$ cat src/rtl/ppi_bus_sequencer_pkg.sv
`default_nettype none
// ============================================================================
// Module  : ppi_ctrl_pkg
// Brief   : Shared state encoding and 8255 register constants for the
//           PPI bus sequencer.
// Rev     : 1.0  initial release
// ============================================================================
package ppi_ctrl_pkg;

    typedef enum logic [2:0] {
        P_RST       = 3'd0,
        INIT_SETUP  = 3'd1,
        INIT_STROBE = 3'd2,
        INIT_HOLD   = 3'd3,
        IDLE        = 3'd4,
        SETUP       = 3'd5,
        STROBE      = 3'd6,
        HOLD        = 3'd7
    } seq_state_t;

    localparam logic [1:0] PA   = 2'd0;
    localparam logic [1:0] PB   = 2'd1;
    localparam logic [1:0] PC   = 2'd2;
    localparam logic [1:0] CTRL = 2'd3;

    // Control word the 8255 assumes after its own reset
    localparam logic [7:0] CTRL_RST_WORD = 8'h9B;

    function automatic int max_of4(input int a, input int b, input int c, input int d);
        int m;
        m = a;
        if (b > m) m = b;
        if (c > m) m = c;
        if (d > m) m = d;
        return m;
    endfunction

endpackage
`default_nettype wire

$ cat src/rtl/ppi_bus_sequencer_rr_arbiter.sv
`default_nettype none
// ============================================================================
// Module  : ppi_rr_arbiter
// Brief   : Two-way round-robin grant; last-served pointer moves on ACK.
// Rev     : 1.0  initial release
// ============================================================================
module ppi_rr_arbiter (
    input  logic       CLK,
    input  logic       RESET,
    input  logic [1:0] REQ,
    input  logic [1:0] ACK,
    output logic       GNT_VALID,
    output logic       GNT_IDX
);

    logic r_last;

    // Pointer starts at 1 so requester 0 wins the first tie
    always_ff @(posedge CLK) begin
        if (RESET)       r_last <= 1'b1;
        else if (ACK[0]) r_last <= 1'b0;
        else if (ACK[1]) r_last <= 1'b1;
    end

    always_comb begin
        GNT_VALID = |REQ;
        GNT_IDX   = 1'b0;
        case (REQ)
            2'b01:   GNT_IDX = 1'b0;
            2'b10:   GNT_IDX = 1'b1;
            2'b11:   GNT_IDX = ~r_last;
            default: GNT_IDX = 1'b0;
        endcase
    end

endmodule
`default_nettype wire

$ cat src/rtl/ppi_bus_sequencer.sv
`default_nettype none
// ============================================================================
// Module  : ppi_bus_sequencer
// Brief   : Clocked 8255 PPI bus master with two-way round-robin sharing,
//           power-up PPI reset pulse and init control-word write.
// Rev     : 1.0  initial release
// ============================================================================
module ppi_bus_sequencer
    import ppi_ctrl_pkg::*;
#(
    parameter int          SETUP_CYC  = 1,
    parameter int          STROBE_CYC = 2,
    parameter int          HOLD_CYC   = 1,
    parameter int          RST_CYC    = 4,
    parameter logic [7:0]  INIT_CTRL  = 8'h80
) (
    input  logic       CLK,
    input  logic       RESET,
    input  logic [1:0] REQ,
    input  logic [1:0] WE,
    input  logic [1:0] ADDR0,
    input  logic [1:0] ADDR1,
    input  logic [7:0] WDATA0,
    input  logic [7:0] WDATA1,
    output logic [1:0] ACK,
    output logic [7:0] RDATA,
    output logic       BUSY,
    output logic [7:0] CTRL_SHADOW,
    output logic [1:0] PPI_A,
    output logic       PPI_CS_N,
    output logic       PPI_RD_N,
    output logic       PPI_WR_N,
    output logic       PPI_RESET,
    output logic [7:0] PPI_D_OUT,
    output logic       PPI_D_OE,
    input  logic [7:0] PPI_D_IN
);

    localparam int c_MAX_CYC = max_of4(SETUP_CYC, STROBE_CYC, HOLD_CYC, RST_CYC);
    localparam int c_CNT_W   = $clog2(c_MAX_CYC + 1);

    localparam logic [c_CNT_W-1:0] c_SETUP_LD  = c_CNT_W'(SETUP_CYC - 1);
    localparam logic [c_CNT_W-1:0] c_STROBE_LD = c_CNT_W'(STROBE_CYC - 1);
    localparam logic [c_CNT_W-1:0] c_HOLD_LD   = c_CNT_W'(HOLD_CYC - 1);
    localparam logic [c_CNT_W-1:0] c_RST_LD    = c_CNT_W'(RST_CYC - 1);

    seq_state_t         r_state;
    logic [c_CNT_W-1:0] r_cnt;
    logic               r_we;
    logic               r_gnt;
    logic               w_gnt_valid;
    logic               w_gnt_idx;
    logic [1:0]         w_ack_vec;

    assign w_ack_vec = r_gnt ? 2'b10 : 2'b01;

    ppi_rr_arbiter u_arb (
        .CLK       (CLK),
        .RESET     (RESET),
        .REQ       (REQ),
        .ACK       (ACK),
        .GNT_VALID (w_gnt_valid),
        .GNT_IDX   (w_gnt_idx)
    );

    // Each phase loads r_cnt with its length minus one and leaves at zero
    always_ff @(posedge CLK) begin
        if (RESET) begin
            r_state     <= P_RST;
            r_cnt       <= c_RST_LD;
            r_we        <= 1'b0;
            r_gnt       <= 1'b0;
            ACK         <= 2'b00;
            RDATA       <= 8'h00;
            BUSY        <= 1'b1;
            CTRL_SHADOW <= CTRL_RST_WORD;
            PPI_A       <= 2'd0;
            PPI_CS_N    <= 1'b1;
            PPI_RD_N    <= 1'b1;
            PPI_WR_N    <= 1'b1;
            PPI_RESET   <= 1'b1;
            PPI_D_OUT   <= 8'h00;
            PPI_D_OE    <= 1'b0;
        end else begin
            ACK <= 2'b00;
            case (r_state)
                P_RST: begin
                    if (r_cnt == '0) begin
                        r_state   <= INIT_SETUP;
                        r_cnt     <= c_SETUP_LD;
                        r_we      <= 1'b1;
                        PPI_RESET <= 1'b0;
                        PPI_CS_N  <= 1'b0;
                        PPI_A     <= CTRL;
                        PPI_D_OUT <= INIT_CTRL;
                        PPI_D_OE  <= 1'b1;
                    end else begin
                        r_cnt <= r_cnt - 1'b1;
                    end
                end
                IDLE: begin
                    if (w_gnt_valid) begin
                        r_state   <= SETUP;
                        r_cnt     <= c_SETUP_LD;
                        r_gnt     <= w_gnt_idx;
                        r_we      <= WE[w_gnt_idx];
                        BUSY      <= 1'b1;
                        PPI_CS_N  <= 1'b0;
                        PPI_A     <= w_gnt_idx ? ADDR1 : ADDR0;
                        PPI_D_OUT <= w_gnt_idx ? WDATA1 : WDATA0;
                        PPI_D_OE  <= WE[w_gnt_idx];
                    end
                end
                INIT_SETUP, SETUP: begin
                    if (r_cnt == '0) begin
                        r_state  <= (r_state == INIT_SETUP) ? INIT_STROBE : STROBE;
                        r_cnt    <= c_STROBE_LD;
                        PPI_WR_N <= ~r_we;
                        PPI_RD_N <= r_we;
                    end else begin
                        r_cnt <= r_cnt - 1'b1;
                    end
                end
                INIT_STROBE, STROBE: begin
                    if (r_cnt == '0) begin
                        r_state  <= (r_state == INIT_STROBE) ? INIT_HOLD : HOLD;
                        r_cnt    <= c_HOLD_LD;
                        PPI_WR_N <= 1'b1;
                        PPI_RD_N <= 1'b1;
                        if (r_state == STROBE) begin
                            if (!r_we) RDATA <= PPI_D_IN;
                            if (HOLD_CYC == 1) ACK <= w_ack_vec;
                        end
                    end else begin
                        r_cnt <= r_cnt - 1'b1;
                    end
                end
                INIT_HOLD, HOLD: begin
                    if (r_cnt == '0) begin
                        r_state  <= IDLE;
                        BUSY     <= 1'b0;
                        PPI_CS_N <= 1'b1;
                        PPI_D_OE <= 1'b0;
                        if (r_state == INIT_HOLD)
                            CTRL_SHADOW <= INIT_CTRL;
                        else if (r_we && PPI_A == CTRL && PPI_D_OUT[7])
                            CTRL_SHADOW <= PPI_D_OUT;
                    end else begin
                        r_cnt <= r_cnt - 1'b1;
                        // ACK lands on the final HOLD cycle
                        if (r_state == HOLD && r_cnt == c_CNT_W'(1)) ACK <= w_ack_vec;
                    end
                end
                default: begin
                    r_state <= P_RST;
                    r_cnt   <= c_RST_LD;
                end
            endcase
        end
    end

endmodule
`default_nettype wire

$ cat config.mk
export PLATFORM = asap7
export DESIGN_NAME = ppi_bus_sequencer
export DESIGN_NICKNAME = d
export VERILOG_FILES = /design/src/rtl/ppi_bus_sequencer_pkg.sv /design/src/rtl/ppi_bus_sequencer_rr_arbiter.sv /design/src/rtl/ppi_bus_sequencer.sv
export SDC_FILE = /design/constraint.sdc
export NUM_CORES = 1
export LEC_CHECK = 0
export BUFFER_PORTS_ARGS = -buffer_cell BUFx2_ASAP7_75t_R
export CORE_MARGIN = 2
export CORE_UTILIZATION = 53
export CORNER = BC
export DETAILED_ROUTE_END_ITERATION = 8
export PLACE_DENSITY = 0.81
export SLEW_MARGIN = 15
export SYNTH_ARGS = -nofsm -noshare
export SYNTH_HDL_FRONTEND = slang
export SYNTH_HIERARCHICAL = 1
export SYNTH_MINIMUM_KEEP_SIZE = 0
export SYNTH_SLANG_ARGS = --single-unit
export TNS_END_PERCENT = 100
$ cat constraint.sdc
# times in ps, capacitances in fF
create_clock -name CLK -period 210 [get_ports CLK]
set_clock_uncertainty 15 [all_clocks]
set_input_delay 31.5 -clock CLK [delete_from_list [all_inputs] [get_ports CLK]]
set_output_delay 31.5 -clock CLK [all_outputs]
set_load 1 [all_outputs]
==> results of run 1 <==
flip-flops by register name (all words and copies together) (netlist names):
register / count
PPI_RESET: 1
CTRL_SHADOW: 8
r_cnt: 3
r_state: 3
PPI_A: 2
BUSY: 1
PPI_D_OE: 1
PPI_CS_N: 1
PPI_WR_N: 1
r_gnt: 1
ACK: 2
r_we: 1
RDATA: 8
u_arb/r_last: 1
PPI_RD_N: 1
PPI_D_OUT: 8
logic make-up (layout without fill, tap and decap cells):
| group | count (synthesis) | count (layout) |
|---|---|---|
| flip-flops | 43 | 43 |
| XOR/XNOR | 1 | 1 |
| AND/OR/NAND/NOR | 78 | 78 |
| buffers and inverters | 67 | 155 |
| AO/OA/AOI/OAI | 61 | 61 |
power by group through the flow:
stage	registers, mW	logic [mW]	clock network, mW
global placement	0.333	0.0648	0
finish	0.322	0.0721	0.163
detailed placement	0.334	0.0652	0
CTS	0.321	0.0715	0.163
floorplan	0.331	0.0484	0
global route	0.322	0.0756	0.172
worst paths after layout:
kind | end | slack, ps | cells past startpoint
worst max-delay path | PPI_A[1] | 7 | 4
worst min-delay path | PPI_D_OUT[7] | 0.9 | 4
worst max register to register | PPI_A[1] | 7 | 4
worst min register to register | ACK[1] | 21 | 1
layer usage:
layer / wire length, um / vias up
M4: 71 / 25
M3: 296 / 133
M5: 19 / 0
M6: 0 / 0
M1: - / 998
M2: 271 / 1184
M7: 0 / -
placed cells by master (no fill, tap or decap), types with 9 or more instances in the layout:
cell type / netlist / final
BUFx2: 9 / 89
OA21x2: 9 / 9
DFFHQNx1: 43 / 42
AO21x1: 15 / 15
BUFx3: 0 / 11
OA211x2: 17 / 17
AOI21x1: 10 / 10
INVx1: 51 / 51
NAND2x1: 23 / 23
OR5x1: 9 / 9
NOR2x1: 10 / 10
OR3x1: 12 / 12
what timing repair did:
item                                    in CTS  in global routing
hold buffers                                15                  2
endpoints found under the setup margin       0                  3
gates resized for setup                      0                  1
endpoints found under the hold margin       19                  2
metrics by stage:
stage	instance area [um^2]	total power [mW]
after CTS	38.6	0.555
after detailed placement	36.9	0.399
after global routing	38.8	0.570
after floorplan	31.1	0.379
after global placement	36.9	0.398
final	38.8	0.557
cell type report:
| cell class | count | area [um^2] | share of cell area (%) |
|---|---|---|---|
| clock buffer | 6 | 0.481 | 1.24 |
| clock inverter | 2 | 0.190 | 0.489 |
| inverter | 52 | 2.29 | 5.90 |
| multi-input combinational | 140 | 14.6 | 37.7 |
| sequential | 43 | 12.6 | 32.4 |
| tap | 54 | 1.57 | 4.06 |
| timing repair buffer | 95 | 7.09 | 18.3 |
synth_stat cells (all sizes together), types with 3 or more instances:
master,number,area share [%]
OR5,9,3.4
OA211,17,6.4
AND2,8,2.3
DFFHQN,43,40
AND3,3,0.84
OA21,9,3.0
AOI21,10,3.8
NAND2,23,6.5
AOI211,4,2.3
BUF,15,5.3
AO21,15,4.2
INV,52,7.4
OR3,12,3.4
OR2,6,1.7
NOR2,10,2.8
critical path: stages (launching register included):
cell,delay [ps]
DFFHQNx1,58
AND3x1,34
AND4x2,44
NOR2x1,26
AOI211x1,13
==> tab_implementation.tex, run 1 <==
\begin{tabular}{lr}
\hline
Metric & Value \\
\hline
\multicolumn{2}{l}{\textbf{Power and ir drop}} \\
\quad Maximum vdd ir drop & $\sim$0.0038 V \\
\quad Part of the power in combinational logic & 12.9\% \\
\quad Power density over the cells & 14400 mW/mm\^{}2 \\
\quad Switching Power & around 0.15 mW \\
\quad Cell internal power dissipation & roughly 0.41 mW \\
\quad Sequential cell fraction of total power & between 50\% and 60\% \\
\quad Switching portion of total power & approximately 27\% \\
\quad Leak & $\sim$25 nW \\
\quad Relative contribution of the clock network to total power & between 20\% and 30\% \\
\multicolumn{2}{l}{\textbf{Final layout}} \\
\quad Number of antenna diodes & 0 \\
\quad Number of fill cells in the layout & slightly below 300 \\
\quad Final cell count without fillers & 392 \\
\quad Number of nets at the end of the flow & 371 \\
\quad Share of post-route cells with drive strength above 1 & between 40\% and 50\% \\
\quad Area added between synthesis and finish & 24.8\% \\
\quad Final design utilization & 70.4\% \\
\multicolumn{2}{l}{\textbf{Worst setup path}} \\
\quad Critical path data arrival time & around 220 ps \\
\quad Type of the worst setup path & reg -> reg \\
\quad Max Fanout on Critical Path & 12 \\
\quad Launch point of the worst path & r\_cnt[0] \\
\quad Startpoint of the worst register-to-register path & r\_cnt[0] \\
\quad Critical path required time & between 200 and 250 ps \\
\quad CP startpoint kind & register \\
\quad Crit path capture type & register \\
\multicolumn{2}{l}{\textbf{STA}} \\
\quad Crit path setup slack, layout & $\sim$6.6 ps \\
\quad Fmax & 4.92 GHz \\
\quad Unrepaired setup endpoints after global routing & false \\
\quad Number of failing setup endpoints in the final timing report & 0 \\
\quad Final number of max-transition violations & 0 \\
\quad Worst hold-check slack & $\sim$0.92 ps \\
\quad Count of final hold-check violations & 0 \\
\quad Slew headroom & roughly three quarters \\
\quad Share of the clock period used by the worst path & $\sim$97\% \\
\quad Transition time of the tightest slew-check pin & $\sim$80 ps \\
\quad Final worst path period need & between 200 and 250 ps \\
\quad Total negative slack for setup checks & 0 ps \\
\multicolumn{2}{l}{\textbf{Logic synthesis}} \\
\quad Seq cells post-synth & 43 \\
\quad Syn\_nets & 284 \\
\quad Largest family of logic cells by synthesized area & simple AND/OR/NAND/NOR gates \\
\quad Count of yosys warnings during synthesis & 33 \\
\quad Share of the synthesized area in compound gates (AO/OA/AOI/OAI) & 22.5\% \\
\quad Most used flip-flop cell after synthesis & DFFHQNx1 \\
\quad Post-synthesis share of cell area spent on and, or, nand and nor gates & 24.0\% \\
\quad Xor-xnor portion of the synthesized cell area & less than 1\% \\
\quad Mapped cell area & 31.1 um\^{}2 \\
\quad Library cells used by synthesis & 29 \\
\quad Post-synthesis adder-cell area fraction & 0\% \\
\quad Fraction of the yosys area taken by sequential cells & 40.3\% \\
\quad Syn\_area\_per\_cell & about 0.12 um\^{}2 \\
\quad Fraction of registers with async set/reset & 0\% \\
\quad Post-Synthesis Cells & 250 \\
\multicolumn{2}{l}{\textbf{Routing}} \\
\quad Pre-antenna DRT Iters & 4 \\
\quad Via count & 2340 \\
\quad First DRT Iteration DRCs & 76 \\
\quad DRC violations left & 0 \\
\quad Via density & a little under 6 \\
\quad Post-DR wirelength/cell & about 1.7 um \\
\quad Detailed-route wire length & approximately 660 um \\
\quad Count of antenna-violating nets left after detailed routing & 0 \\
\multicolumn{2}{l}{\textbf{Die}} \\
\quad Starting Density & approximately 56\% \\
\quad \# IOs & between 60 and 70 \\
\quad Die Y-Extent & about 12 um \\
\quad Die Area & around 140 um\^{}2 \\
\quad Core region area & 55.1 um\^{}2 \\
\quad Die span in x & $\sim$12 um \\
\quad Placement Rows & 27 \\
\multicolumn{2}{l}{\textbf{Clock network}} \\
\quad Clock root cell & BUFx2 \\
\quad Maximum buffer depth of the clock tree & 2 \\
\quad Clock input transition at the sequential cells of the worst setup and hold paths & 32 ps \\
\quad Inserted Clock Buffers & 5 \\
\quad Deepest level of the CTS H-tree & 2 \\
\quad CTS tree & done \\
\quad Num Clock Sinks & 43 \\
\quad Clock latency on the worst-skew pair & slightly above 40 ps \\
\quad Number of buffers inserted by post-CTS setup repair & 0 \\
\multicolumn{2}{l}{\textbf{Flow run}} \\
\quad Max Cap Violations & 0 \\
\multicolumn{2}{l}{\textbf{Min path}} \\
\quad Worst min-delay path startpoint & WDATA1[7] \\
\quad Path class of the lowest-slack min-delay path & in -> reg \\
\multicolumn{2}{l}{\textbf{GRT}} \\
\quad M3 Usage GRT & 11.0\% \\
\quad M4 track demand over resource in global routing & under 10\% \\
\quad Largest net degree at the start of global routing & 18 \\
\quad M2 usage in global routing & around an eighth \\
\quad Total grt overflow & 0 \\
\quad Global-route wire length before repair & 1040 um \\
\quad Total routing usage reported by global routing & 5.80\% \\
\quad Via count of the first global-routing pass & $\sim$2200 \\
\quad Most utilized layer in the global route result & M2 \\
\multicolumn{2}{l}{\textbf{Place}} \\
\quad Post-detail-place hpwl & around 520 um \\
\quad Setup Slack @ Placement & 10.4 ps \\
\quad Post-Place Cells & between 300 and 400 \\
\quad \# port buffers & 67 \\
\quad Routability-driven placement congestion ratio & 0.522 \\
\multicolumn{2}{l}{\textbf{Outcome}} \\
\quad Outcome & finished clean \\
\hline
\end{tabular}
Power figures use the tool's default switching activity.
==> run 2, diff against run 1 <==
- ABC_AREA: unset -> 1
- CORE_ASPECT_RATIO: unset -> 0.6
- CORE_UTILIZATION: 53 -> 55
- PLACE_DENSITY: 0.81 -> 0.82
==> tab_implementation.tex, run 2 <==
\begin{tabular}{lr}
\hline
Metric & Value \\
\hline
\multicolumn{2}{l}{\textbf{Outcome}} \\
\quad Outcome & finished clean (unchanged) \\
\multicolumn{2}{l}{\textbf{Final layout}} \\
\quad Number of nets at the end of the flow & 426 (was 371) \\
\quad Total area of multi-input combinational cells & 20.7 um\^{}2 (was 14.6 um\^{}2) \\
\quad Area added between synthesis and finish & 19.5\% (was 24.8\%) \\
\quad Number of fill cells in the layout & 359 (was 292) \\
\quad Area used by sequential logic in the layout & 12.5 um\^{}2 (was 12.6 um\^{}2) \\
\quad Regs by FF count & CTRL\_SHADOW (8), PPI\_D\_OUT (8), RDATA (8) (unchanged) \\
\quad Highest-count cells in the layout ignoring fill and taps & 83 x BUFx2, 51 x INVx1, 43 x DFFHQNx1 (was 89 x BUFx2, 51 x INVx1, 42 x DFFHQNx1) \\
\quad Share of post-route cells with drive strength above 1 & 44.6\% (was 44.1\%) \\
\quad Leading cell type in the layout, fill and taps excluded & BUFx2 (unchanged) \\
\quad Number of antenna diodes & 0 (unchanged) \\
\multicolumn{2}{l}{\textbf{Worst setup path}} \\
\quad Crit path capture type & register (unchanged) \\
\quad Launch point of the worst path & r\_state[1] (was r\_cnt[0]) \\
\quad Max Fanout on Critical Path & 9 (was 12) \\
\quad Startpoint of the worst register-to-register path & r\_state[1] (was r\_cnt[0]) \\
\quad Worst r2r path cells & 6 (was 4) \\
\quad Type of the worst setup path & reg -> reg (unchanged) \\
\quad Worst Setup EP & PPI\_D\_OUT[2] (was PPI\_A[1]) \\
\quad Critical path required time & 226 ps (was 224 ps) \\
\quad Critical path data arrival time & 219 ps (was 218 ps) \\
\quad CP startpoint kind & register (unchanged) \\
\quad Worst setup slack for register-to-register paths & 8 ps (was 7 ps) \\
\quad R2R Path End & PPI\_D\_OUT[2] (was PPI\_A[1]) \\
\multicolumn{2}{l}{\textbf{Clock network}} \\
\quad Maximum buffer depth of the clock tree & 2 (unchanged) \\
\quad Num Clock Sinks & 43 (unchanged) \\
\quad Inserted Clock Buffers & 5 (unchanged) \\
\quad Deepest level of the CTS H-tree & 2 (unchanged) \\
\quad Clock latency on the worst-skew pair & 40 ps (was 41 ps) \\
\quad Post-CTS resize count & 0 (unchanged) \\
\quad Clock root cell & BUFx2 (unchanged) \\
\quad CTS tree & done (unchanged) \\
\quad Clock input transition at the sequential cells of the worst setup and hold paths & 29 ps (was 32 ps) \\
\multicolumn{2}{l}{\textbf{Logic synthesis}} \\
\quad Most common cell in the netlist & INVx1 (unchanged) \\
\quad Fraction of registers with async set/reset & 0\% (unchanged) \\
\quad Biggest area consumer among synthesized cells & DFFHQNx1 (unchanged) \\
\quad Mapped cell area & 37.6 um\^{}2 (was 31.1 um\^{}2) \\
\quad Syn\_area\_per\_cell & 0.122 um\^{}2 (was 0.124 um\^{}2) \\
\quad Largest cells by area after synthesis & DFFHQNx1 33\%, OAI21x1 11\%, AND2x2 9.5\%, AOI21x1 6.5\%, NAND2x1 6.5\% (was DFFHQNx1 40\%, INVx1 7.2\%, NAND2x1 6.5\%, OA211x2 6.4\%, AO21x1 4.2\%) \\
\quad Fraction of the yosys area taken by sequential cells & 33.4\% (was 40.3\%) \\
\quad Seq cells post-synth & 43 (unchanged) \\
\quad Top cell types by occurrence after synthesis & 51 x INVx1, 43 x DFFHQNx1, 41 x AND2x2, 35 x OAI21x1, 28 x NAND2x1 (was 51 x INVx1, 43 x DFFHQNx1, 23 x NAND2x1, 17 x OA211x2, 15 x AO21x1) \\
\quad Most used flip-flop cell after synthesis & DFFHQNx1 (unchanged) \\
\quad Syn\_nets & 342 (was 284) \\
\quad Fraction of post-synthesis cell area in the top cell type by area & 33.4\% (was 40.3\%) \\
\quad Library cells used by synthesis & 26 (was 29) \\
\quad Count of yosys warnings during synthesis & 33 (unchanged) \\
\quad Post-Synthesis Cells & 308 (was 250) \\
\multicolumn{2}{l}{\textbf{Routing}} \\
\quad Pre-antenna DRT Iters & 2 (was 4) \\
\quad Post-DR wirelength/cell & 1.69 um (was 1.68 um) \\
\quad Detailed-route wire length & 741 um (was 660 um) \\
\quad First DRT Iteration DRCs & 69 (was 76) \\
\quad Count of antenna-violating nets left after detailed routing & 0 (unchanged) \\
\quad Via density & 5.96 (was 5.97) \\
\quad Via count & 2611 (was 2340) \\
\quad DRC violations left & 0 (unchanged) \\
\multicolumn{2}{l}{\textbf{Power and ir drop}} \\
\quad Total power of the final layout & 0.661 mW (was 0.557 mW) \\
\quad Switching Power & 0.186 mW (was 0.151 mW) \\
\quad Part of the power in combinational logic & 22.1\% (was 12.9\%) \\
\quad Sequential cell fraction of total power & 51.5\% (was 57.8\%) \\
\quad Power density over the cells & 14700 mW/mm\^{}2 (was 14400 mW/mm\^{}2) \\
\quad Leak & 29.8 nW (was 24.8 nW) \\
\quad Switching portion of total power & 28.2\% (was 27.2\%) \\
\quad Relative contribution of the clock network to total power & 26.4\% (was 29.3\%) \\
\quad Cell internal power dissipation & 0.475 mW (was 0.405 mW) \\
\quad Maximum vdd ir drop & 0.00879 V (was 0.00381 V) \\
\multicolumn{2}{l}{\textbf{STA}} \\
\quad Unrepaired setup endpoints after global routing & false (unchanged) \\
\quad Total negative slack for setup checks & 0 ps (unchanged) \\
\quad Transition time of the tightest slew-check pin & 65.9 ps (was 79.8 ps) \\
\quad Share of the clock period used by the worst path & 96.3\% (was 96.9\%) \\
\quad Final worst path period need & 202 ps (was 203 ps) \\
\quad Fmax & 4.95 GHz (was 4.92 GHz) \\
\quad Slew headroom & 79.4\% (was 75.1\%) \\
\quad Worst hold-check slack & 1.56 ps (was 0.918 ps) \\
\quad Number of failing setup endpoints in the final timing report & 0 (unchanged) \\
\quad Count of final hold-check violations & 0 (unchanged) \\
\quad Final number of max-transition violations & 0 (unchanged) \\
\multicolumn{2}{l}{\textbf{Die}} \\
\quad Die Y-Extent & 10.4 um (was 11.7 um) \\
\quad Placement Rows & 23 (was 27) \\
\quad Die Area & 153 um\^{}2 (was 136 um\^{}2) \\
\quad \# IOs & 68 (unchanged) \\
\quad Core region area & 65.7 um\^{}2 (was 55.1 um\^{}2) \\
\quad Die span in x & 14.7 um (was 11.7 um) \\
\quad Starting Density & 57.2\% (was 56.4\%) \\
\multicolumn{2}{l}{\textbf{GRT}} \\
\quad Total grt overflow & 0 (unchanged) \\
\quad Via count of the first global-routing pass & 2487 (was 2157) \\
\quad Largest net degree at the start of global routing & 24 (was 18) \\
\quad Global-route wire length before repair & 1210 um (was 1040 um) \\
\quad Total routing usage reported by global routing & 6.10\% (was 5.80\%) \\
\multicolumn{2}{l}{\textbf{Place}} \\
\quad Routability-driven placement congestion ratio & 0.543 (was 0.522) \\
\quad Post-detail-place hpwl & 635 um (was 517 um) \\
\quad \# port buffers & 67 (unchanged) \\
\multicolumn{2}{l}{\textbf{Flow run}} \\
\quad Max Cap Violations & 0 (unchanged) \\
\multicolumn{2}{l}{\textbf{Min path}} \\
\quad Path class of the lowest-slack min-delay path & in -> reg (unchanged) \\
\hline
\end{tabular}
[run 2: cell count changes in the layout (fill, tap and decap cells not counted), sizes merged, moves of 11 or more]
cell	change
NOR2	+26
OAI21	+33
AND2	+33
OA211	-17
OR3	-11
AO21	-12
AOI21	+11
[run 2: power by group through the flow]
stage | clock network (mW) | registers (mW) | logic (mW)
finish | 0.175 | 0.340 | 0.146
global route | 0.185 | 0.341 | 0.153
CTS | 0.176 | 0.340 | 0.146
detailed placement | 0 | 0.353 | 0.142
global placement | 0 | 0.353 | 0.141
floorplan | 0 | 0.349 | 0.114
[run 2: kinds of logic after synthesis]
group                  Yosys count  share of synthesized area [%]
XOR/XNOR                         2                          0.854
buffers and inverters           70                           11.4
flip-flops                      43                           33.4
AO/OA/AOI/OAI                   71                           21.3
AND/OR/NAND/NOR                122                           33.0
[run 2: timing repair]
action,in CTS,in global routing
setup buffers,0,0
hold buffers,10,1
hold endpoints to repair,8,1
[run 2: worst min path at each step]
stage | endpoint | start | cells after the start | slack (ps)
after detailed placement | PPI_RD_N | PPI_RD_N | 1 | 20
final | RDATA[0] | PPI_D_IN[0] | 4 | 2
after global placement | PPI_WR_N | PPI_WR_N | 1 | 20
after floorplan | u_arb/r_last | RESET | 2 | 19
after global routing | RDATA[0] | PPI_D_IN[0] | 4 | 0.01
after CTS | RDATA[3] | PPI_D_IN[3] | 4 | 0.6
[run 2: worst max-delay path, stage by stage, from the launching register on]
cell and delay (ps):
DFFHQNx1 65, NAND2x2 25, NOR3x2 19, NOR2x2 20, BUFx6f 21, AND2x2 18, NOR2x1 7
[run 2: area by class of cell]
| cell class | count | area share [%] |
|---|---|---|
| sequential | 43 | 27.9 |
| timing repair buffer | 92 | 15.8 |
| inverter | 55 | 5.52 |
| multi-input combinational | 195 | 46.2 |
| clock buffer | 7 | 1.59 |
| tap | 46 | 2.99 |
[run 2: metal layers]
layer	global-route usage, %	up-vias	wire length (um)
M6	0	0	0
M1	-	1100	-
M7	0	-	0
M5	1.48	0	21
M4	4.61	32	112
M3	9.09	157	275
M2	15.1	1322	332
[run 2: metrics by stage]
stage	util, %	cells	setup WS, ps	area [um^2]
after global placement	66.0	420	13.4	43.4
after floorplan	-	308	24.3	37.6
after CTS	68.2	437	9.72	44.8
after global routing	68.3	438	2.16	44.9
after detailed placement	66.0	420	9.96	43.4
final	68.3	438	7.79	44.9
